This design was run with a modified .lib file in place of the original IHP SG13G2 PDK's. Gate delays, capacitances and power were changed (see the excerpt below), so these are not the results of the original IHP SG13G2. The PDK's .lef, .gds and wire RC files are unchanged.

**src/rtl/alu_muldiv_control.sv**
```systemverilog
// ALU function decoder plus an iterative RV32M/RV64M multiply/divide sequencer.
// Base ops decode combinationally; M ops run on a shift-add / restoring-divide datapath.
module alu_muldiv_control #(
  parameter int XLEN           = 32,
  parameter int BITS_PER_CYCLE = 1,
  parameter bit ENABLE_M       = 1'b1
) (
  input  logic            clock,
  input  logic            reset_n,
  input  logic [1:0]      alu_op_type,
  input  logic [2:0]      inst_funct3,
  input  logic [6:0]      inst_funct7,
  input  logic            in_valid,
  input  logic            kill,
  input  logic [XLEN-1:0] operand_a,
  input  logic [XLEN-1:0] operand_b,
  output logic [4:0]      alu_function,
  output logic            md_op,
  output logic            busy,
  output logic            stall,
  output logic            result_valid,
  output logic [XLEN-1:0] result
);

  localparam logic [1:0] CTL_ALU_ADD    = 2'b00;
  localparam logic [1:0] CTL_ALU_OP     = 2'b01;
  localparam logic [1:0] CTL_ALU_OP_IMM = 2'b10;
  localparam logic [1:0] CTL_ALU_BRANCH = 2'b11;

  localparam logic [4:0] ALU_ADD  = 5'd1;
  localparam logic [4:0] ALU_SUB  = 5'd2;
  localparam logic [4:0] ALU_SLL  = 5'd3;
  localparam logic [4:0] ALU_SLT  = 5'd4;
  localparam logic [4:0] ALU_SLTU = 5'd5;
  localparam logic [4:0] ALU_XOR  = 5'd6;
  localparam logic [4:0] ALU_SRL  = 5'd7;
  localparam logic [4:0] ALU_SRA  = 5'd8;
  localparam logic [4:0] ALU_OR   = 5'd9;
  localparam logic [4:0] ALU_AND  = 5'd10;
  localparam logic [4:0] ALU_SEQ  = 5'd11;

  localparam int STEPS = XLEN / BITS_PER_CYCLE;
  localparam int CW    = $clog2(STEPS + 1);
  localparam logic [XLEN-1:0] MIN_NEG = {1'b1, {(XLEN-1){1'b0}}};

  typedef enum logic [1:0] {S_IDLE, S_RUN, S_FIX, S_DONE} state_t;

  state_t          state_q, state_d;
  logic [CW-1:0]   count_q, count_d;
  logic [XLEN-1:0] hi_q, hi_d, lo_q, lo_d, b_q, b_d, result_q, result_d;
  logic [2:0]      op_q, op_d;
  logic            neg_q, neg_d, rneg_q, rneg_d, valid_q, valid_d;

  assign md_op = ENABLE_M && (alu_op_type == CTL_ALU_OP) && (inst_funct7 == 7'b0000001);

  always_comb begin
    alu_function = 5'd0;
    case (alu_op_type)
      CTL_ALU_ADD: alu_function = ALU_ADD;
      CTL_ALU_OP, CTL_ALU_OP_IMM: begin
        case (inst_funct3)
          3'd0: alu_function = (alu_op_type == CTL_ALU_OP && inst_funct7[5]) ? ALU_SUB : ALU_ADD;
          3'd1: alu_function = ALU_SLL;
          3'd2: alu_function = ALU_SLT;
          3'd3: alu_function = ALU_SLTU;
          3'd4: alu_function = ALU_XOR;
          3'd5: alu_function = inst_funct7[5] ? ALU_SRA : ALU_SRL;
          3'd6: alu_function = ALU_OR;
          default: alu_function = ALU_AND;
        endcase
        // funct7[5] only has meaning for register SUB/SRA; elsewhere the combo is undefined
        if (alu_op_type == CTL_ALU_OP && inst_funct7[5] && inst_funct3 != 3'd0 && inst_funct3 != 3'd5)
          alu_function = 5'd0;
        if (alu_op_type == CTL_ALU_OP_IMM && inst_funct7[5] && inst_funct3[1:0] == 2'b01)
          alu_function = ALU_SRA;
      end
      default: begin
        case (inst_funct3[2:1])
          2'b00:   alu_function = ALU_SEQ;
          2'b10:   alu_function = ALU_SLT;
          2'b11:   alu_function = ALU_SLTU;
          default: alu_function = 5'd0;
        endcase
      end
    endcase
    if (md_op) alu_function = ALU_ADD;
  end

  logic            sign_a, sign_b, a_neg, b_neg, div_zero, div_ovf;
  logic [XLEN-1:0] a_mag, b_mag, special_val;

  assign sign_a      = (inst_funct3 == 3'd1) | (inst_funct3 == 3'd2) | (inst_funct3 == 3'd4) | (inst_funct3 == 3'd6);
  assign sign_b      = (inst_funct3 == 3'd1) | (inst_funct3 == 3'd4) | (inst_funct3 == 3'd6);
  assign a_neg       = sign_a & operand_a[XLEN-1];
  assign b_neg       = sign_b & operand_b[XLEN-1];
  assign a_mag       = a_neg ? -operand_a : operand_a;
  assign b_mag       = b_neg ? -operand_b : operand_b;
  assign div_zero    = inst_funct3[2] & (operand_b == '0);
  assign div_ovf     = inst_funct3[2] & ~inst_funct3[0] & (operand_a == MIN_NEG) & (operand_b == '1);
  assign special_val = div_zero ? (inst_funct3[1] ? operand_a : '1) : (inst_funct3[1] ? '0 : operand_a);

  // One RUN cycle: BITS_PER_CYCLE iterations on {hi,lo}; mul shifts right, div shifts left.
  logic [XLEN-1:0] hi_n, lo_n;
  logic [XLEN:0]   sum, shifted, diff;
  always_comb begin
    hi_n    = hi_q;
    lo_n    = lo_q;
    sum     = '0;
    shifted = '0;
    diff    = '0;
    for (int i = 0; i < BITS_PER_CYCLE; i++) begin
      if (!op_q[2]) begin
        sum  = {1'b0, hi_n} + (lo_n[0] ? {1'b0, b_q} : '0);
        hi_n = sum[XLEN:1];
        lo_n = {sum[0], lo_n[XLEN-1:1]};
      end else begin
        shifted = {hi_n, lo_n[XLEN-1]};
        lo_n    = {lo_n[XLEN-2:0], 1'b0};
        if (shifted >= {1'b0, b_q}) begin
          diff    = shifted - {1'b0, b_q};
          hi_n    = diff[XLEN-1:0];
          lo_n[0] = 1'b1;
        end else begin
          hi_n = shifted[XLEN-1:0];
        end
      end
    end
  end

  logic [2*XLEN-1:0] prod_fix;
  logic [XLEN-1:0]   quo_fix, rem_fix, fix_val;
  assign prod_fix = neg_q ? -{hi_q, lo_q} : {hi_q, lo_q};
  assign quo_fix  = neg_q ? -lo_q : lo_q;
  assign rem_fix  = rneg_q ? -hi_q : hi_q;
  assign fix_val  = op_q[2] ? (op_q[1] ? rem_fix : quo_fix)
                            : ((op_q == 3'd0) ? prod_fix[XLEN-1:0] : prod_fix[2*XLEN-1:XLEN]);

  always_comb begin
    state_d  = state_q;
    count_d  = count_q;
    hi_d     = hi_q;
    lo_d     = lo_q;
    b_d      = b_q;
    op_d     = op_q;
    neg_d    = neg_q;
    rneg_d   = rneg_q;
    result_d = result_q;
    valid_d  = 1'b0;
    case (state_q)
      S_IDLE: begin
        if (in_valid && md_op && !kill) begin
          op_d    = inst_funct3;
          b_d     = b_mag;
          lo_d    = a_mag;
          hi_d    = '0;
          count_d = CW'(STEPS);
          neg_d   = a_neg ^ b_neg;
          rneg_d  = a_neg;
          if (div_zero || div_ovf) begin
            result_d = special_val;
            valid_d  = 1'b1;
            state_d  = S_DONE;
          end else begin
            state_d = S_RUN;
          end
        end
      end
      S_RUN: begin
        hi_d    = hi_n;
        lo_d    = lo_n;
        count_d = count_q - 1'b1;
        if (count_q == CW'(1)) state_d = S_FIX;
      end
      S_FIX: begin
        result_d = fix_val;
        valid_d  = 1'b1;
        state_d  = S_DONE;
      end
      default: state_d = S_IDLE;
    endcase
    // A flush wins over everything, including the pulse about to be raised
    if (kill) begin
      state_d  = S_IDLE;
      valid_d  = 1'b0;
      result_d = result_q;
    end
  end

  always_ff @(posedge clock or negedge reset_n) begin
    if (!reset_n) begin
      state_q  <= S_IDLE;
      count_q  <= '0;
      hi_q     <= '0;
      lo_q     <= '0;
      b_q      <= '0;
      op_q     <= '0;
      neg_q    <= 1'b0;
      rneg_q   <= 1'b0;
      result_q <= '0;
      valid_q  <= 1'b0;
    end else begin
      state_q  <= state_d;
      count_q  <= count_d;
      hi_q     <= hi_d;
      lo_q     <= lo_d;
      b_q      <= b_d;
      op_q     <= op_d;
      neg_q    <= neg_d;
      rneg_q   <= rneg_d;
      result_q <= result_d;
      valid_q  <= valid_d;
    end
  end

  assign busy         = (state_q != S_IDLE);
  assign result_valid = valid_q;
  assign result       = result_q;
  assign stall        = (md_op & in_valid & (state_q == S_IDLE)) | (busy & ~valid_q);

endmodule

```
**config.mk**
```make
export PLATFORM = ihp-sg13g2
export DESIGN_NAME = alu_muldiv_control
export DESIGN_NICKNAME = d
export VERILOG_FILES = /design/src/rtl/alu_muldiv_control.sv
export SDC_FILE = /design/constraint.sdc
export NUM_CORES = 1
export LEC_CHECK = 0
export ABC_AREA = 1
export BUFFER_PORTS_ARGS = -buffer_cell sg13g2_buf_2
export CORE_UTILIZATION = 45
export CTS_BUF_LIST = sg13g2_buf_8
export DETAILED_ROUTE_END_ITERATION = 16
export LIB_FILES = /design/modified/sg13g2_stdcell_typ_1p20V_25C.lib
export PLACE_DENSITY = 0.69
export SLEW_MARGIN = 10
export SYNTH_ARGS = -nofsm -noshare
export SYNTH_HDL_FRONTEND = slang
export SYNTH_SLANG_ARGS = --single-unit
export TNS_END_PERCENT = 20
```
**constraint.sdc**
```tcl
create_clock -name clock -period 7.93 [get_ports clock]
set_input_delay 1.1895 -clock clock [delete_from_list [all_inputs] [get_ports clock]]
set_output_delay 1.1895 -clock clock [all_outputs]
set_load 0.05 [all_outputs]
```
**ihp-sg13g2_excerpts/config.mk**
```make
# Excerpt of ihp-sg13g2/config.mk
# The design's config.mk overrides what is set with ?=.
export DONT_USE_CELLS += \
sg13g2_lgcp_1 \
sg13g2_sighold \
sg13g2_slgcp_1 \
sg13g2_dfrbp_2
export IO_PLACER_V ?= Metal2
export IO_PLACER_H ?= Metal3
export CORE_MARGIN ?= 17.5
export PLACE_DENSITY ?= 0.65
export MIN_ROUTING_LAYER    ?= Metal2
export MAX_ROUTING_LAYER    ?= Metal5
```
**ihp-sg13g2_excerpts/tech.lef**
```lef
# Excerpt of ihp-sg13g2/lef/sg13g2_tech.lef
LAYER Metal1
  TYPE ROUTING ;
  DIRECTION HORIZONTAL ;
  PITCH 0.42 ;
  WIDTH 0.16 ;
END Metal1
LAYER Metal2
  TYPE ROUTING ;
  DIRECTION VERTICAL ;
  PITCH 0.48 ;
  WIDTH 0.20 ;
END Metal2
LAYER Metal3
  TYPE ROUTING ;
  DIRECTION HORIZONTAL ;
  PITCH 0.42 ;
  WIDTH 0.20 ;
END Metal3
LAYER Metal4
  TYPE ROUTING ;
  DIRECTION VERTICAL ;
  PITCH 0.48 ;
  WIDTH 0.20 ;
END Metal4
LAYER Metal5
  TYPE ROUTING ;
  DIRECTION HORIZONTAL ;
  PITCH 0.42 ;
  WIDTH 0.20 ;
END Metal5
# Excerpt of ihp-sg13g2/lef/sg13g2_stdcell.lef
SITE CoreSite
  CLASS CORE ;
  SIZE 0.48 BY 3.78 ;
END CoreSite
```
**ihp-sg13g2_excerpts/setRC.tcl**
```tcl
# Excerpt of ihp-sg13g2/setRC.tcl
# kohm/um and pF/um, for estimates until the routed wires are extracted.
set_layer_rc -layer Metal2 -resistance 2.53519E-03 -capacitance 1.69121E-04
set_layer_rc -layer Metal3 -resistance 1.54329E-03 -capacitance 1.82832E-04
set_layer_rc -layer Metal4 -resistance 6.31424E-04 -capacitance 1.66454E-04
set_layer_rc -layer Metal5 -resistance 6.84051E-04 -capacitance 8.57431E-05
set_wire_rc -signal -resistance 2.07259E-03 -capacitance 1.73072E-04
set_wire_rc -clock -resistance 2.48603E-03 -capacitance 1.44812E-04
```
**ihp-sg13g2_excerpts/modified/cells.lib**
```liberty
/* modified .lib (not the original values) */
/* An excerpt, not the whole library; the values are the modified ones that the flow read. Cells:
   for some kinds of gate, the type with the most total area after synthesis of the first run. Some
   cells of the worst setup path after layout of the first run are included. Delay tables are given
   for some arcs of that path, cut to the rows and columns near its slews and loads. Further tables
   are examples, with their first few index points only. Everything else is left out. */
/* /design/modified/sg13g2_stdcell_typ_1p20V_25C.lib (modified) */
library (sg13g2_stdcell_typ_1p20V_25C) {
  delay_model : table_lookup;
  capacitive_load_unit (1,pf);
  leakage_power_unit : "1pW";
  time_unit : "1ns";
  voltage_unit : "1V";
  input_threshold_pct_fall : 50;
  input_threshold_pct_rise : 50;
  nom_voltage : 1.2;
  output_threshold_pct_fall : 50;
  output_threshold_pct_rise : 50;
  slew_lower_threshold_pct_fall : 20;
  slew_lower_threshold_pct_rise : 20;
  slew_upper_threshold_pct_fall : 80;
  slew_upper_threshold_pct_rise : 80;
  power_lut_template (POWER_7x7ds1) {
    variable_1 : input_transition_time;
    variable_2 : total_output_net_capacitance;
  }
  lu_table_template (TIMING_DELAY_7x7ds1) {
    variable_1 : input_net_transition;
    variable_2 : total_output_net_capacitance;
  }
  power_lut_template (passive_POWER_7x1ds1) {
    variable_1 : input_transition_time;
  }
  cell (sg13g2_a21oi_1) {
    area : 9.072;
    cell_leakage_power : 131.649;
    pin (Y) {
      direction : "output";
      function : "!((A1*A2)+B1)";
      timing () {
        related_pin : "A1";
        timing_sense : negative_unate;
        timing_type : combinational;
        cell_rise (TIMING_DELAY_7x7ds1) {
          index_1 ("0.0186, 0.0966");
          index_2 ("0.001, 0.0234");
          values ( \
            "0.0445647, 0.169768", \
            "0.0690154, 0.200604" \
          );
        }
      }
      internal_power () {
        related_pin : "B1";
        rise_power (POWER_7x7ds1) {
          index_1 ("0.0186, 0.0966");
          index_2 ("0.001, 0.0234, 0.039");
          values ( \
            "0.00286621, 0.00343808, 0.00338533", \
            "0.00279024, 0.00312001, 0.0031814" \
          );
        }
      }
    }
    pin (A1) {
      direction : "input";
      capacitance : 0.00271253;
    }
    pin (A2) {
      direction : "input";
      capacitance : 0.00274454;
    }
    pin (B1) {
      direction : "input";
      capacitance : 0.00259046;
    }
  }
  cell (sg13g2_and3_1) {
    area : 12.7008;
    cell_leakage_power : 149.595;
    pin (X) {
      direction : "output";
      function : "(A*B*C)";
      timing () {
        related_pin : "A";
        timing_sense : positive_unate;
        timing_type : combinational;
        cell_rise (TIMING_DELAY_7x7ds1) {
          index_1 ("0.0186, 0.0966, 0.174");
          index_2 ("0.001, 0.0234, 0.039");
          values ( \
            "0.0656273, 0.120821, 0.152914", \
            "0.088841, 0.144407, 0.17671", \
            "0.10574, 0.162426, 0.194746" \
          );
        }
      }
    }
    pin (A) {
      direction : "input";
      capacitance : 0.00190179;
    }
    pin (B) {
      direction : "input";
      capacitance : 0.00188581;
    }
    pin (C) {
      direction : "input";
      capacitance : 0.00189186;
    }
  }
  cell (sg13g2_buf_1) {
    area : 7.2576;
    cell_leakage_power : 147.825;
    pin (X) {
      direction : "output";
      function : "A";
    }
    pin (A) {
      direction : "input";
      capacitance : 0.00176544;
    }
  }
  cell (sg13g2_buf_2) {
    area : 9.072;
    pin (X) {
      direction : "output";
      function : "A";
      timing () {
        related_pin : "A";
        timing_sense : positive_unate;
        timing_type : combinational;
        cell_fall (TIMING_DELAY_7x7ds1) {
          index_1 ("0.0186, 0.0966");
          index_2 ("0.001, 0.0468");
          values ( \
            "0.0518905, 0.104183", \
            "0.0827294, 0.136127" \
          );
        }
      }
    }
    pin (A) {
      direction : "input";
      capacitance : 0.00204302;
    }
  }
  cell (sg13g2_dfrbpq_1) {
    area : 48.9888;
    cell_leakage_power : 571.778;
    pin (Q) {
      direction : "output";
      function : "IQ";
      timing () {
        related_pin : "CLK";
        timing_sense : non_unate;
        timing_type : rising_edge;
        cell_rise (TIMING_DELAY_7x7ds1) {
          index_1 ("0.0186, 0.0966, 0.174");
          index_2 ("0.001, 0.0234");
          values ( \
            "0.114108, 0.161736", \
            "0.141535, 0.189582", \
            "0.160273, 0.208232" \
          );
        }
      }
    }
    pin (CLK) {
      direction : "input";
      capacitance : 0.00218805;
      internal_power () {
        rise_power (passive_POWER_7x1ds1) {
          index_1 ("0.0186, 0.0966, 0.174");
          values ( \
            "0.0144713, 0.0139653, 0.0139998" \
          );
        }
      }
    }
    pin (D) {
      direction : "input";
      capacitance : 0.0011215;
    }
    pin (RESET_B) {
      direction : "input";
      capacitance : 0.00401846;
    }
    ff (IQ,IQN) {
      clear : "RESET_B'";
      clocked_on : "CLK";
      next_state : "D";
    }
  }
  cell (sg13g2_inv_1) {
    area : 5.4432;
    cell_leakage_power : 70.5636;
    pin (Y) {
      direction : "output";
      function : "!(A)";
    }
    pin (A) {
      direction : "input";
      capacitance : 0.00200722;
    }
  }
  cell (sg13g2_inv_8) {
    area : 18.144;
    pin (Y) {
      direction : "output";
      function : "!(A)";
      timing () {
        related_pin : "A";
        timing_sense : negative_unate;
        timing_type : combinational;
        cell_rise (TIMING_DELAY_7x7ds1) {
          index_1 ("0.0186, 0.0966, 0.174");
          index_2 ("0.001, 0.1872");
          values ( \
            "0.0138819, 0.0719337", \
            "0.0255422, 0.107963", \
            "0.0311128, 0.136564" \
          );
        }
      }
    }
    pin (A) {
      direction : "input";
      capacitance : 0.0157155;
    }
  }
  cell (sg13g2_nand2_1) {
    area : 7.2576;
    cell_leakage_power : 120.243;
    pin (Y) {
      direction : "output";
      function : "!(A*B)";
      internal_power () {
        related_pin : "B";
        rise_power (POWER_7x7ds1) {
          index_1 ("0.0186, 0.0966, 0.174");
          index_2 ("0.001, 0.0234");
          values ( \
            "0.00281968, 0.00303295", \
            "0.00259917, 0.00283617", \
            "0.00276733, 0.00274703" \
          );
        }
      }
    }
    pin (A) {
      direction : "input";
      capacitance : 0.00285707;
    }
    pin (B) {
      direction : "input";
      capacitance : 0.00294834;
    }
  }
  cell (sg13g2_nand3_1) {
    area : 9.072;
    pin (Y) {
      direction : "output";
      function : "!(A*B*C)";
      timing () {
        related_pin : "A";
        timing_sense : negative_unate;
        timing_type : combinational;
        cell_fall (TIMING_DELAY_7x7ds1) {
          index_1 ("0.0186, 0.0966");
          index_2 ("0.001, 0.0234, 0.039");
          values ( \
            "0.0417331, 0.171231, 0.259641", \
            "0.0659496, 0.206227, 0.29514" \
          );
        }
      }
      timing () {
        related_pin : "B";
        timing_sense : negative_unate;
        timing_type : combinational;
        cell_rise (TIMING_DELAY_7x7ds1) {
          index_1 ("0.0966, 0.174");
          index_2 ("0.001, 0.0234, 0.039");
          values ( \
            "0.0541946, 0.129602, 0.171874", \
            "0.0685238, 0.162835, 0.209537" \
          );
        }
      }
    }
    pin (A) {
      direction : "input";
      capacitance : 0.00285097;
    }
    pin (B) {
      direction : "input";
      capacitance : 0.0029794;
    }
    pin (C) {
      direction : "input";
      capacitance : 0.00294938;
    }
  }
  cell (sg13g2_nor2_1) {
    area : 7.2576;
    cell_leakage_power : 107.801;
    pin (Y) {
      direction : "output";
      function : "!(A+B)";
      timing () {
        related_pin : "B";
        timing_sense : negative_unate;
        timing_type : combinational;
        cell_rise (TIMING_DELAY_7x7ds1) {
          index_1 ("0.0186, 0.0966, 0.174");
          index_2 ("0.001, 0.0234");
          values ( \
            "0.0432413, 0.204818", \
            "0.0711483, 0.247889", \
            "0.0862225, 0.288468" \
          );
        }
      }
    }
    pin (A) {
      direction : "input";
      capacitance : 0.00246295;
    }
    pin (B) {
      direction : "input";
      capacitance : 0.00236444;
    }
  }
  cell (sg13g2_o21ai_1) {
    area : 9.072;
    cell_leakage_power : 210.222;
    pin (Y) {
      direction : "output";
      function : "!((A1+A2)*B1)";
      timing () {
        related_pin : "A2";
        timing_sense : negative_unate;
        timing_type : combinational;
        cell_rise (TIMING_DELAY_7x7ds1) {
          index_1 ("0.0186, 0.0966, 0.174");
          index_2 ("0.001, 0.0234");
          values ( \
            "0.0596535, 0.220691", \
            "0.0896553, 0.257032", \
            "0.110713, 0.292531" \
          );
        }
      }
    }
    pin (A1) {
      direction : "input";
      capacitance : 0.00306811;
    }
    pin (A2) {
      direction : "input";
      capacitance : 0.00303995;
    }
    pin (B1) {
      direction : "input";
      capacitance : 0.00292076;
    }
  }
  cell (sg13g2_or2_1) {
    area : 9.072;
    cell_leakage_power : 111.448;
    pin (X) {
      direction : "output";
      function : "(A+B)";
      timing () {
        related_pin : "A";
        timing_sense : positive_unate;
        timing_type : combinational;
        cell_rise (TIMING_DELAY_7x7ds1) {
          index_1 ("0.0186, 0.0966");
          index_2 ("0.001, 0.0234");
          values ( \
            "0.0450934, 0.0978728", \
            "0.0748243, 0.128022" \
          );
        }
      }
    }
    pin (A) {
      direction : "input";
      capacitance : 0.00180219;
    }
    pin (B) {
      direction : "input";
      capacitance : 0.0016769;
    }
  }
  cell (sg13g2_tielo) {
    area : 7.2576;
    cell_leakage_power : 111.647;
    pin (L_LO) {
      direction : "output";
      function : "0";
    }
  }
  cell (sg13g2_xnor2_1) {
    area : 14.5152;
    cell_leakage_power : 237.616;
    pin (Y) {
      direction : "output";
      function : "!(A^B)";
      timing () {
        related_pin : "A";
        timing_sense : non_unate;
        timing_type : combinational;
        cell_rise (TIMING_DELAY_7x7ds1) {
          index_1 ("0.0186, 0.0966");
          index_2 ("0.001, 0.0234, 0.039");
          values ( \
            "0.0467806, 0.160317, 0.237658", \
            "0.0704665, 0.187981, 0.265636" \
          );
        }
      }
    }
    pin (A) {
      direction : "input";
      capacitance : 0.00517205;
    }
    pin (B) {
      direction : "input";
      capacitance : 0.00468125;
    }
  }
}
```
# results with the modified .lib
# After elaboration in Yosys (flattened, before gate mapping)
# Cells that the tools add are included.
# totals
register_bits	142
inputBits	80
output_inout_bits	41
wordCells	127
# op_classes
addsub	8
order_cmp	1
eq_ne	22
n_mux	42
bitwise	19
n_reduce_logical	25
# ops
op	n
$mux 32	18
$pmux 32 s2	3
$neg 32->32	4
$eq 32x32->1 const B	2
$mux 64	1
$neg 64->64	1
$add 32x32->33	1
$ge 33x32->1	1
$logic_not 32->1	1
$sub 32x32->32	1
$pmux 4 s7	1
$mux 5	3
$pmux 4 s3	1
$pmux 6 s2	1
$mux 2	5
$pmux 5 s2	1
$and 1x1->1	9
$eq 3x3->1 const B	3
$ne 3x3->1 const B	3
$eq 2x2->1 const B	4
$logic_and 1x1->1	8
$eq 7x1->1 const B	1
$eq 2x1->1 const B	3
$eq 3x2->1 const B	2
other kinds (21)	39

# Depth between registers and ports, before layout
# Gate-level depths: netlist of the first run.
# depth
ltp_word	9
depth_mapped	43
depth_no_buf	39

# Worst setup path after synthesis of the first run
# Ideal clock, no wire load.
# synth_path
path_type	input -> register
start	input operand_b[1]
end	register result_q[30], in the netlist result[30]
setup_time_ns	0.092
arrival_time_ns	3.825
t_required_ns	7.838
path_slack_ns	4.013
path_stages	37
n_path_buf	4
path_cell_list	nor2_1 -> nand2_2 -> nor2_2 -> nand3_1 -> nor2_1 -> nand2b_1 -> nor2_1 -> inv_1 -> nor3_2 -> nand2b_2 -> nor2_2 -> nand2b_1 -> nor2_2 -> nand2b_2 -> nor2_2 -> nand2b_1 -> nor2_2 -> nand2b_2 -> nor2_2 -> nand2b_1 -> nor2_2 -> nand2b_2 -> nor2_2 -> nand2b_1 -> nor4_2 -> nand2b_2 -> nor2_2 -> nand3_1 -> buf_4 -> nand3_1 -> nand2_2 -> buf_16 -> inv_8 -> buf_16 -> buf_8 -> nand2_1 -> o21ai_1
# synth_lines
item	line_no	rtl
start: declaration	16	input logic [XLEN-1:0] operand_b,
end signal: assignment	210	result_q <= result_d;
end: declaration	50	logic [XLEN-1:0] hi_q, hi_d, lo_q, lo_d, b_q, b_d, result_q, result_d;

# Use of the excerpt's cells after synthesis of the first run
# synth_cell_usage
cell	n	area_um2
dfrbpq_1	142	6956.4
nand2_1	423	3070.0
a21oi_1	305	2767.0
nor2_1	303	2199.1
o21ai_1	234	2122.8
nand3_1	189	1714.6
inv_1	258	1404.3
buf_1	184	1335.4
xnor2_1	78	1132.2
and3_1	9	114.3
buf_2	11	99.8
inv_8	3	54.4
or2_1	5	45.4
tielo	1	7.3
other types (23)	401	5419.5
all cells	2546	28442.5

# Cell delays on the worst setup path of the routed design of the first run
# With extracted wires. A load is pins plus wire; the timer also models wire resistance, so a delay can differ from the table's value at that load.
# layout_path_start
path_type	input -> register
port_arrival_ns	1.1895
# layout_arcs
cell	pins	edge_in_out	wire_delay_in_ns	input_transition_ns	load_pF	arc_delay_ns
buf_2	A->X	fall->fall	0.0001	0.0002	0.0126	0.0577
nor2_1	A->Y	fall->rise	0.0002	0.0262	0.0170	0.1685
nand2_2	A->Y	rise->fall	0.0004	0.1876	0.0084	0.0816
nor2_2	B->Y	fall->rise	0.0000	0.0596	0.0108	0.0910
nand3_1	A->Y	rise->fall	0.0001	0.0804	0.0068	0.0966
nor2_1	B->Y	fall->rise	0.0001	0.0813	0.0067	0.1102
nand2b_1	B->Y	rise->fall	0.0001	0.0988	0.0072	0.0869
nor2_1	B->Y	fall->rise	0.0001	0.0578	0.0057	0.0930
inv_1	A->Y	rise->fall	0.0000	0.0880	0.0084	0.0529
nor3_2	C->Y	fall->rise	0.0000	0.0370	0.0096	0.1110
nand2b_2	B->Y	rise->fall	0.0001	0.1159	0.0097	0.0719
nor2_2	B->Y	fall->rise	0.0001	0.0528	0.0076	0.0756
[12 not listed]	-	-	-	-	-	-
nand2b_1	B->Y	rise->fall	0.0001	0.0643	0.0132	0.1015
nor4_2	D->Y	fall->rise	0.0002	0.0856	0.0384	0.3778
nand2b_2	B->Y	rise->fall	0.0021	0.4482	0.0152	0.1425
nor2_2	B->Y	fall->rise	0.0001	0.1112	0.0073	0.0944
nand3_1	A->Y	rise->fall	0.0001	0.0754	0.0171	0.1577
nand3_1	B->Y	fall->rise	0.0001	0.1598	0.0097	0.1013
nand2_2	A->Y	rise->fall	0.0000	0.0748	0.0492	0.1543
inv_8	A->Y	fall->rise	0.0018	0.1644	0.0252	0.0437
buf_1	A->X	rise->rise	0.0000	0.0360	0.0433	0.1511
buf_1	A->X	rise->rise	0.0000	0.1543	0.0358	0.1696
nand2_1	B->Y	rise->fall	0.0003	0.1289	0.0038	0.0757
o21ai_1	A2->Y	fall->rise	0.0000	0.0432	0.0030	0.0833
# layout_capture
arrival_time_ns	4.9082
t_required_ns	8.0675
path_slack_ns	3.1592

# results with the modified .lib
==> results of run 1 <==
## cell type report
cell class | count | area, um^2 | area share
clock inverter | 14 | 76.2 | 0.00262
clock buffer | 49 | 1160 | 0.0397
multi-input combinational | 1876 | 16800 | 0.578
timing repair buffer | 314 | 2490 | 0.0856
sequential | 142 | 6960 | 0.239
tie | 1 | 7.26 | 0.000249
inverter | 278 | 1600 | 0.0548
## power by group
group | internal (uW) | switching [uW]
sequential | 1720 | 154
combinational | 907 | 1060
clock | 852 | 230
## cell families (layout without fill, tap and decap cells)
family	after synthesis	in the layout	synth area share
and+or+nand+nor	1148	1148	0.332
AOI/OAI and AO/OA	631	631	0.211
buffers and inverters	527	655	0.163
DFF	142	142	0.245
xor gates and xnor gates	97	97	0.0495
other	1	1	0.000255
## per-layer routing
metal   part of all wire  global-route usage
Metal2              0.53               0.273
Metal3              0.41               0.156
Metal4             0.065             0.00471
Metal5            0.0010                   0
## sequential cells by signal (all words and copies together), names as in the netlist
register      flops
b_q              32
count_q           6
hi_q             32
lo_q             32
neg_q             1
op_q              3
result           32
result_valid      1
rneg_q            1
state_q           2
## worst max-delay path, delay by kind of cell
kind,cells,cell delay [ns]
AOI/OAI and AO/OA,1,0.08
buffers and inverters,5,0.47
and+or+nand+nor,30,3.14
## metrics by stage
step / hold WS [ns] / std cells / power, uW
2_1_floorplan: 0.226 / 2546 / 3450
3_3_place_gp: 0.212 / 2611 / 3800
3_5_place_dp: 0.217 / 2611 / 3830
4_1_cts: 0.222 / 2674 / 4910
5_1_grt: 0.233 / 2674 / 5180
6_report: 0.220 / 2674 / 4930
## synth_stat cells (19+ instances only)
master	number	area [um^2]
a22oi_1	50	542
nand2_1	423	3070
buf_8	29	684
buf_1	184	1340
xnor2_1	78	1130
nand3b_1	23	292
a21o_1	28	356
inv_1	258	1400
nor3_1	34	308
xor2_1	19	276
nor2_1	303	2200
nand2b_1	45	408
nor2_2	34	370
a21oi_1	305	2770
nand3_1	189	1710
o21ai_1	234	2120
dfrbpq_1	142	6960
## final timing paths
kind	from	end	slack [ns]	cells past startpoint
max	operand_b[1]	result[20]	3.16	36
min reg2reg	count_q[0]	count_q[0]	0.22	1
max in group asynchronous	reset_n	state_q[0]	5.98	6
min in group asynchronous	reset_n	lo_q[2]	1.14	1
min	count_q[0]	count_q[0]	0.22	1
max reg2reg	lo_q[31]	hi_q[24]	3.95	40
==> flow_summary.json, run 1 <==
{
  "required_ns": 8.07,
  "post_cts_resize_count": 0,
  "seq_area_frac_synth": 0.245,
  "grt_pass1_wl_mm": 104,
  "drc": 0,
  "dr.pass1.iters": 7,
  "min_period_ns": 4.77,
  "die_w_um": 286,
  "status": "finished with violations",
  "wl_metal4_mm": 4.32,
  "fmax_ghz": 0.210,
  "postSynthAreaPerCell_um2": 11.2,
  "path_max_fanout": 8,
  "power_density_nw_per_um2": 169,
  "worstPathArrival_ns": 4.91,
  "fin_crit_sh": 0.602,
  "cts_sinks": 142,
  "rsz0062_at_grt": "no",
  "first_iter_violations": 1207,
  "io_pins": 121,
  "setup_viol": 0,
  "vias": 16964,
  "end_kind": "flip-flop",
  "pre_cts_ws_ns": 2.94,
  "postPlaceCellArea_um2": 27900,
  "final_cell_mix": "nand2_1, a21oi_1, nor2_1, inv_1, o21ai_1",
  "cts_buffers": 49,
  "vias_per_cell": 6.34,
  "cap_viol_max_count": 0,
  "cts_tree": "done",
  "clk_pin_slew_worst_paths_ns": 0.02,
  "finalSetupTns_ns": 0,
  "synthCells": 2546,
  "antenna_cells": 0,
  "final_nets": 2742,
  "initial_core_util": 0.454,
  "p_leak_uw": 3.98,
  "syn_to_final_growth_pct": 2.42,
  "final_util": 0.465,
  "holdCritPathClass": "reg2reg",
  "cts_max_level": 5,
  "violations": "fanout limit",
  "synth_cell_types": 37,
  "root_buffer": "buf_8",
  "layout-drive-gt1-share": 0.0946,
  "timing_hold_violations_final": 0,
  "grtUsageTotal": 0.105,
  "io_buffers": 119,
  "core_area_um2": 62600,
  "dieArea_um2": 82000,
  "critPathMostFrequentCell": "nor2_2",
  "grt_max_degree": 17,
  "synth-main-ff-cell": "dfrbpq_1",
  "fillers": 4059,
  "grt.overflow.total": 0,
  "finClkSkew_ns": 0.00739,
  "postCtsSetupRepairBufs": 0,
  "wl_mm": 66.9,
  "gp_congestion": 0.497,
  "relSlewSlack": 0.659,
  "setup_ws_ns": 3.16,
  "yosys_warnings": 1,
  "critical_path_class": "in2reg",
  "tightest_slew_ns": 0.855,
  "crit_path_top_delay_cell": "nor4_2",
  "antenna_found_initial": 0,
  "dp_hpwl_mm": 55.1,
  "layout_commonest_cell": "nand2_1",
  "vdd_drop_max_v": 0.00686,
  "ys_ff_latch": 142,
  "cpPeakStageDelay_ns": 0.38,
  "postCtsHoldBufs": 0,
  "grt_pass1_vias": 15848,
  "clock_path_buffers": 3,
  "wl_metal3_mm": 27.4,
  "rows": 66,
  "wl_per_cell_um": 25.0,
  "drt.antenna.violating_nets": 0,
  "fin_area_um2": 29100,
  "clk_latency_ns": 0.24,
  "syn_area_um2": 28400,
  "die_h_um": 286,
  "synthesis.nets": 2626,
  "cp-start-kind": "primary input",
  "slew_viol_final": 0,
  "nWellTaps": 0,
  "drv_fanout": 1,
  "drt-metal2-wl_mm": 35.2
}
No activity file was read; power rests on OpenSTA's default activity.
==> inputs of run 2 (changes only) <==
clock period = 4.8 ns   (was 7.93 ns; I/O delays follow)
# results with the modified .lib
==> flow_summary.json, run 2 (synthesized netlist as in run 1, its figures left out) <==
{
  "cts_tree": "done",
  "p_leak_uw": 3.98,
  "finClkSkew_ns": 0.0136,
  "cap_viol_max_count": 0,
  "wl_per_cell_um": 25.3,
  "crit_path_top_delay_cell": "nor4_2",
  "path_max_fanout": 7,
  "holdCritPathClass": "reg2reg",
  "wl_metal4_mm": 4.96,
  "worstPathArrival_ns": 4.33,
  "die_h_um": 286,
  "drv_fanout": 1,
  "antenna_cells": 0,
  "seqPwrFrac": 0.380,
  "fin_crit_sh": 0.872,
  "root_buffer": "buf_8",
  "layout-drive-gt1-share": 0.0953,
  "grtUsageTotal": 0.106,
  "pre_cts_ws_ns": 0.349,
  "dr.pass1.iters": 5,
  "setup_viol": 0,
  "setup_ws_ns": 0.613,
  "cts_buffers": 49,
  "grt_max_degree": 17,
  "min_period_ns": 4.19,
  "io_buffers": 119,
  "p_sw_frac": 0.293,
  "power_frac_clock": 0.221,
  "path_buf_inv": 4,
  "io_pins": 121,
  "postCtsSetupRepairBufs": 0,
  "clk_pin_slew_worst_paths_ns": 0.02,
  "postCtsHoldBufs": 0,
  "cp-start-kind": "primary input",
  "vias": 17059,
  "syn_to_final_growth_pct": 2.51,
  "relSlewSlack": 0.765,
  "dieArea_um2": 82000,
  "required_ns": 4.94,
  "status": "finished with violations",
  "vdd_drop_max_v": 0.0136,
  "power_density_nw_per_um2": 280,
  "die_w_um": 286,
  "layout_commonest_cell": "nand2_1",
  "fmax_ghz": 0.239,
  "drc": 0,
  "rows": 66,
  "rrSetupSlack_ns": 1.06,
  "drt-metal2-wl_mm": 35.5,
  "first_iter_violations": 1335,
  "grt.overflow.total": 0,
  "tightest_slew_ns": 0.590,
  "wl_metal3_mm": 27.2,
  "critical-path-top-delay-family": "simple AND/OR/NAND/NOR gates",
  "cpPeakStageDelay_ns": 0.26,
  "wl_mm": 67.8,
  "final_cell_mix": "nand2_1, a21oi_1, nor2_1, inv_1, o21ai_1",
  "clk_latency_ns": 0.24,
  "finalSetupTns_ns": 0,
  "core_area_um2": 62600,
  "initial_core_util": 0.454,
  "slew_viol_final": 0,
  "post_cts_resize_count": 0,
  "end_kind": "flip-flop",
  "drt.antenna.violating_nets": 0,
  "final_nets": 2745,
  "timing_hold_violations_final": 0,
  "grt_pass1_vias": 15712,
  "power.internal_uw": 5760,
  "gp_congestion": 0.506,
  "cts_sinks": 142,
  "rsz0062_at_grt": "no",
  "clock_path_buffers": 3,
  "critPathMostFrequentCell": "nor2_2",
  "grt_pass1_wl_mm": 105,
  "critical_path_class": "in2reg",
  "vias_per_cell": 6.37,
  "combPwrFrac": 0.399,
  "p_sw_uw": 2390,
  "antenna_found_initial": 0,
  "nWellTaps": 0,
  "dp_hpwl_mm": 55.4,
  "cts_max_level": 5,
  "violations": "fanout limit"
}
run 2: area by class of cell:
cell class,instances,area [um^2]
Multi-Input combinational cell,1876,16800
Inverter,278,1600
Clock inverter,14,76.2
Tie cell,1,7.26
Clock buffer,49,1160
Fill cell,4036,33500
Timing Repair Buffer,317,2520
Sequential cell,142,6960
run 2: per-stage QoR:
stage	hold WS, ns	std cells	power, uW	area [um^2]	utilization
2_1_floorplan	0.226	2546	5700	28400	-
3_3_place_gp	0.211	2614	6270	27900	0.446
3_5_place_dp	0.215	2614	6330	27900	0.446
5_1_grt	0.235	2677	8570	29200	0.466
4_1_cts	0.219	2677	8130	29200	0.466
6_report	0.218	2677	8150	29200	0.466
run 2: worst reg2reg max path, delay by kind of cell, from the launching register on:
kind	cells	stage delay, ns
AND/OR/NAND/NOR	30	2.87
buffers and inverters	3	0.40
AO/OA/AOI/OAI	2	0.20
flip-flops	1	0.19
run 2: metal layers:
layer,up-vias,global-route usage,share of wire
Metal1,8590,-,-
Metal2,7716,0.277,0.52
Metal3,733,0.155,0.40
Metal4,20,0.00612,0.073
Metal5,-,0,0.0021
run 2: worst paths after layout:
check,from,end,depth (start not counted)
hold reg to reg,count_q[0],count_q[0],1
max in group asynchronous,reset_n,result[26],5
min in group asynchronous,reset_n,lo_q[2],1
setup / recovery,operand_b[1],result[3],36
setup reg to reg,lo_q[0],result[3],35
hold / removal,count_q[0],count_q[0],1
run 2: power groups by stage:
stage | sequential [uW] | clock, uW | combinational (uW)
finish | 3100 | 1800 | 3250
global route | 3140 | 1860 | 3570
CTS | 3100 | 1800 | 3230
detailed placement | 3110 | 0 | 3220
global placement | 3100 | 0 | 3170
floorplan | 3130 | 0 | 2580
==> inputs of run 3 (changes only) <==
CORE_MARGIN = 25   (was not set)
CORE_UTILIZATION = 50   (was 45)
CTS_CLUSTER_SIZE = 4   (was not set)
PLACE_DENSITY = 0.75   (was 0.69)
# results with the modified .lib
==> flow_summary.json, run 3 (synthesized netlist as in run 1, its figures left out) <==
{
  "antenna_cells": 0,
  "die_w_um": 289,
  "critical_path_class": "in2reg",
  "rsz0062_at_grt": "no",
  "required_ns": 4.94,
  "holdPathEnd": "count_q[0]",
  "layout-drive-gt1-share": 0.0950,
  "grt.overflow.total": 0,
  "dieArea_um2": 83200,
  "fin_crit_sh": 0.898,
  "power_density_nw_per_um2": 279,
  "rrSetupSlack_ns": 1.01,
  "nWellTaps": 0,
  "path_max_fanout": 8,
  "dp_hpwl_mm": 55.1,
  "antenna_found_initial": 0,
  "fmax_ghz": 0.232,
  "vias": 17130,
  "core_area_um2": 55700,
  "clk_pin_slew_worst_paths_ns": 0.02,
  "gp_congestion": 0.519,
  "drc": 0,
  "final_cells": 2675,
  "numPlacedInstances": 2612,
  "cpPeakStageDelay_ns": 0.32,
  "syn_to_final_growth_pct": 2.46,
  "vias_per_cell": 6.40,
  "crit_path_start": "operand_b[1]",
  "initial_core_util": 0.511,
  "layout_commonest_cell": "nand2_1",
  "final_cell_mix": "nand2_1, a21oi_1, nor2_1, inv_1, o21ai_1",
  "clk_latency_ns": 0.24,
  "grt_pass1_vias": 15864,
  "holdCritPathClass": "reg2reg",
  "r2r-start": "lo_q[0]",
  "io_buffers": 119,
  "cts_max_level": 5,
  "tightest_slew_ns": 0.857,
  "cts_sinks": 142,
  "grtUsageTotal": 0.103,
  "setup_viol": 0,
  "cts_buffers": 49,
  "drv_fanout": 1,
  "rows": 62,
  "cap_viol_max_count": 0,
  "timing_hold_violations_final": 0,
  "root_buffer": "buf_8",
  "slew_viol_final": 0,
  "cts_tree": "done",
  "violations": "fanout limit",
  "post_cts_resize_count": 0,
  "relSlewSlack": 0.658,
  "worstPathArrival_ns": 4.45,
  "crit_path_top_delay_cell": "nor4_2",
  "postCtsHoldBufs": 0,
  "status": "finished with violations",
  "drt.antenna.violating_nets": 0,
  "die_h_um": 289,
  "first_iter_violations": 1316,
  "min-delay-start": "count_q[0]",
  "reg2reg_to": "result[13]",
  "io_pins": 121,
  "dr.pass1.iters": 5,
  "postCtsSetupRepairBufs": 0,
  "cp-start-kind": "primary input",
  "finClkSkew_ns": 0.0125,
  "holdPathStages": 1,
  "final_nets": 2743,
  "vdd_drop_max_v": 0.0124,
  "grt_pass1_wl_mm": 105,
  "wl_mm": 67.4,
  "clock_path_buffers": 3,
  "critPathMostFrequentCell": "nor2_2",
  "finalSetupTns_ns": 0,
  "rr_worst_depth": 35,
  "grt_max_degree": 17,
  "p_leak_uw": 3.17,
  "end_kind": "flip-flop",
  "wl_per_cell_um": 25.2,
  "min_period_ns": 4.31
}
## run 3: cell types whose count changed in the layout (fill, tap and decap cells not counted), sizes merged
cell  before  now
buf      366  364
## run 3: critical path: cells and delay by family
family	cells	cell delay, ns
AND/OR/NAND/NOR	30	3.16
AO/OA/AOI/OAI	2	0.14
buffers and inverters	4	0.41
## run 3: area by class of cell
class                   count  area [um^2]
clock buffers              49         1160
clock inverters            14         76.2
fillers                  3462        26500
inverters                 278         1600
multi-input cells        1876        16800
flip-flops and latches    142         6960
tie cells                   1         7.26
repair buffers            315         2500
## run 3: worst max path at each step
stage                      end  slack, ns
floorplan           result[30]       1.35
global placement    result[14]       0.46
detailed placement  result[14]       0.27
CTS                 result[14]       0.53
global route         result[3]       0.04
finish              result[14]       0.49
## run 3: metal layers
metal | track usage | routed length, um | vias up | share of wire
Metal1 | - | - | 8581 | -
Metal2 | 0.267 | 35000 | 7792 | 0.52
Metal3 | 0.152 | 27500 | 740 | 0.41
Metal4 | 0.00642 | 4760 | 17 | 0.071
Metal5 | 0 | 139 | - | 0.0021
## run 3: stage by stage
step / total power (uW) / cell area [um^2] / hold slack, ns / setup slack [ns] / util
2_1_floorplan: 5700 / 28400 / 0.226 / 1.35 / -
3_3_place_gp: 6240 / 27900 / 0.212 / 0.463 / 0.501
3_5_place_dp: 6300 / 27900 / 0.215 / 0.273 / 0.501
4_1_cts: 8110 / 29100 / 0.220 / 0.526 / 0.523
5_1_grt: 8560 / 29100 / 0.237 / 0.0359 / 0.523
6_report: 8140 / 29100 / 0.220 / 0.491 / 0.523
## run 3: power by group
part	total, uW	switching [uW]	internal, uW
clock	1800	392	1410
sequential	3100	250	2850
combinational	3240	1750	1500
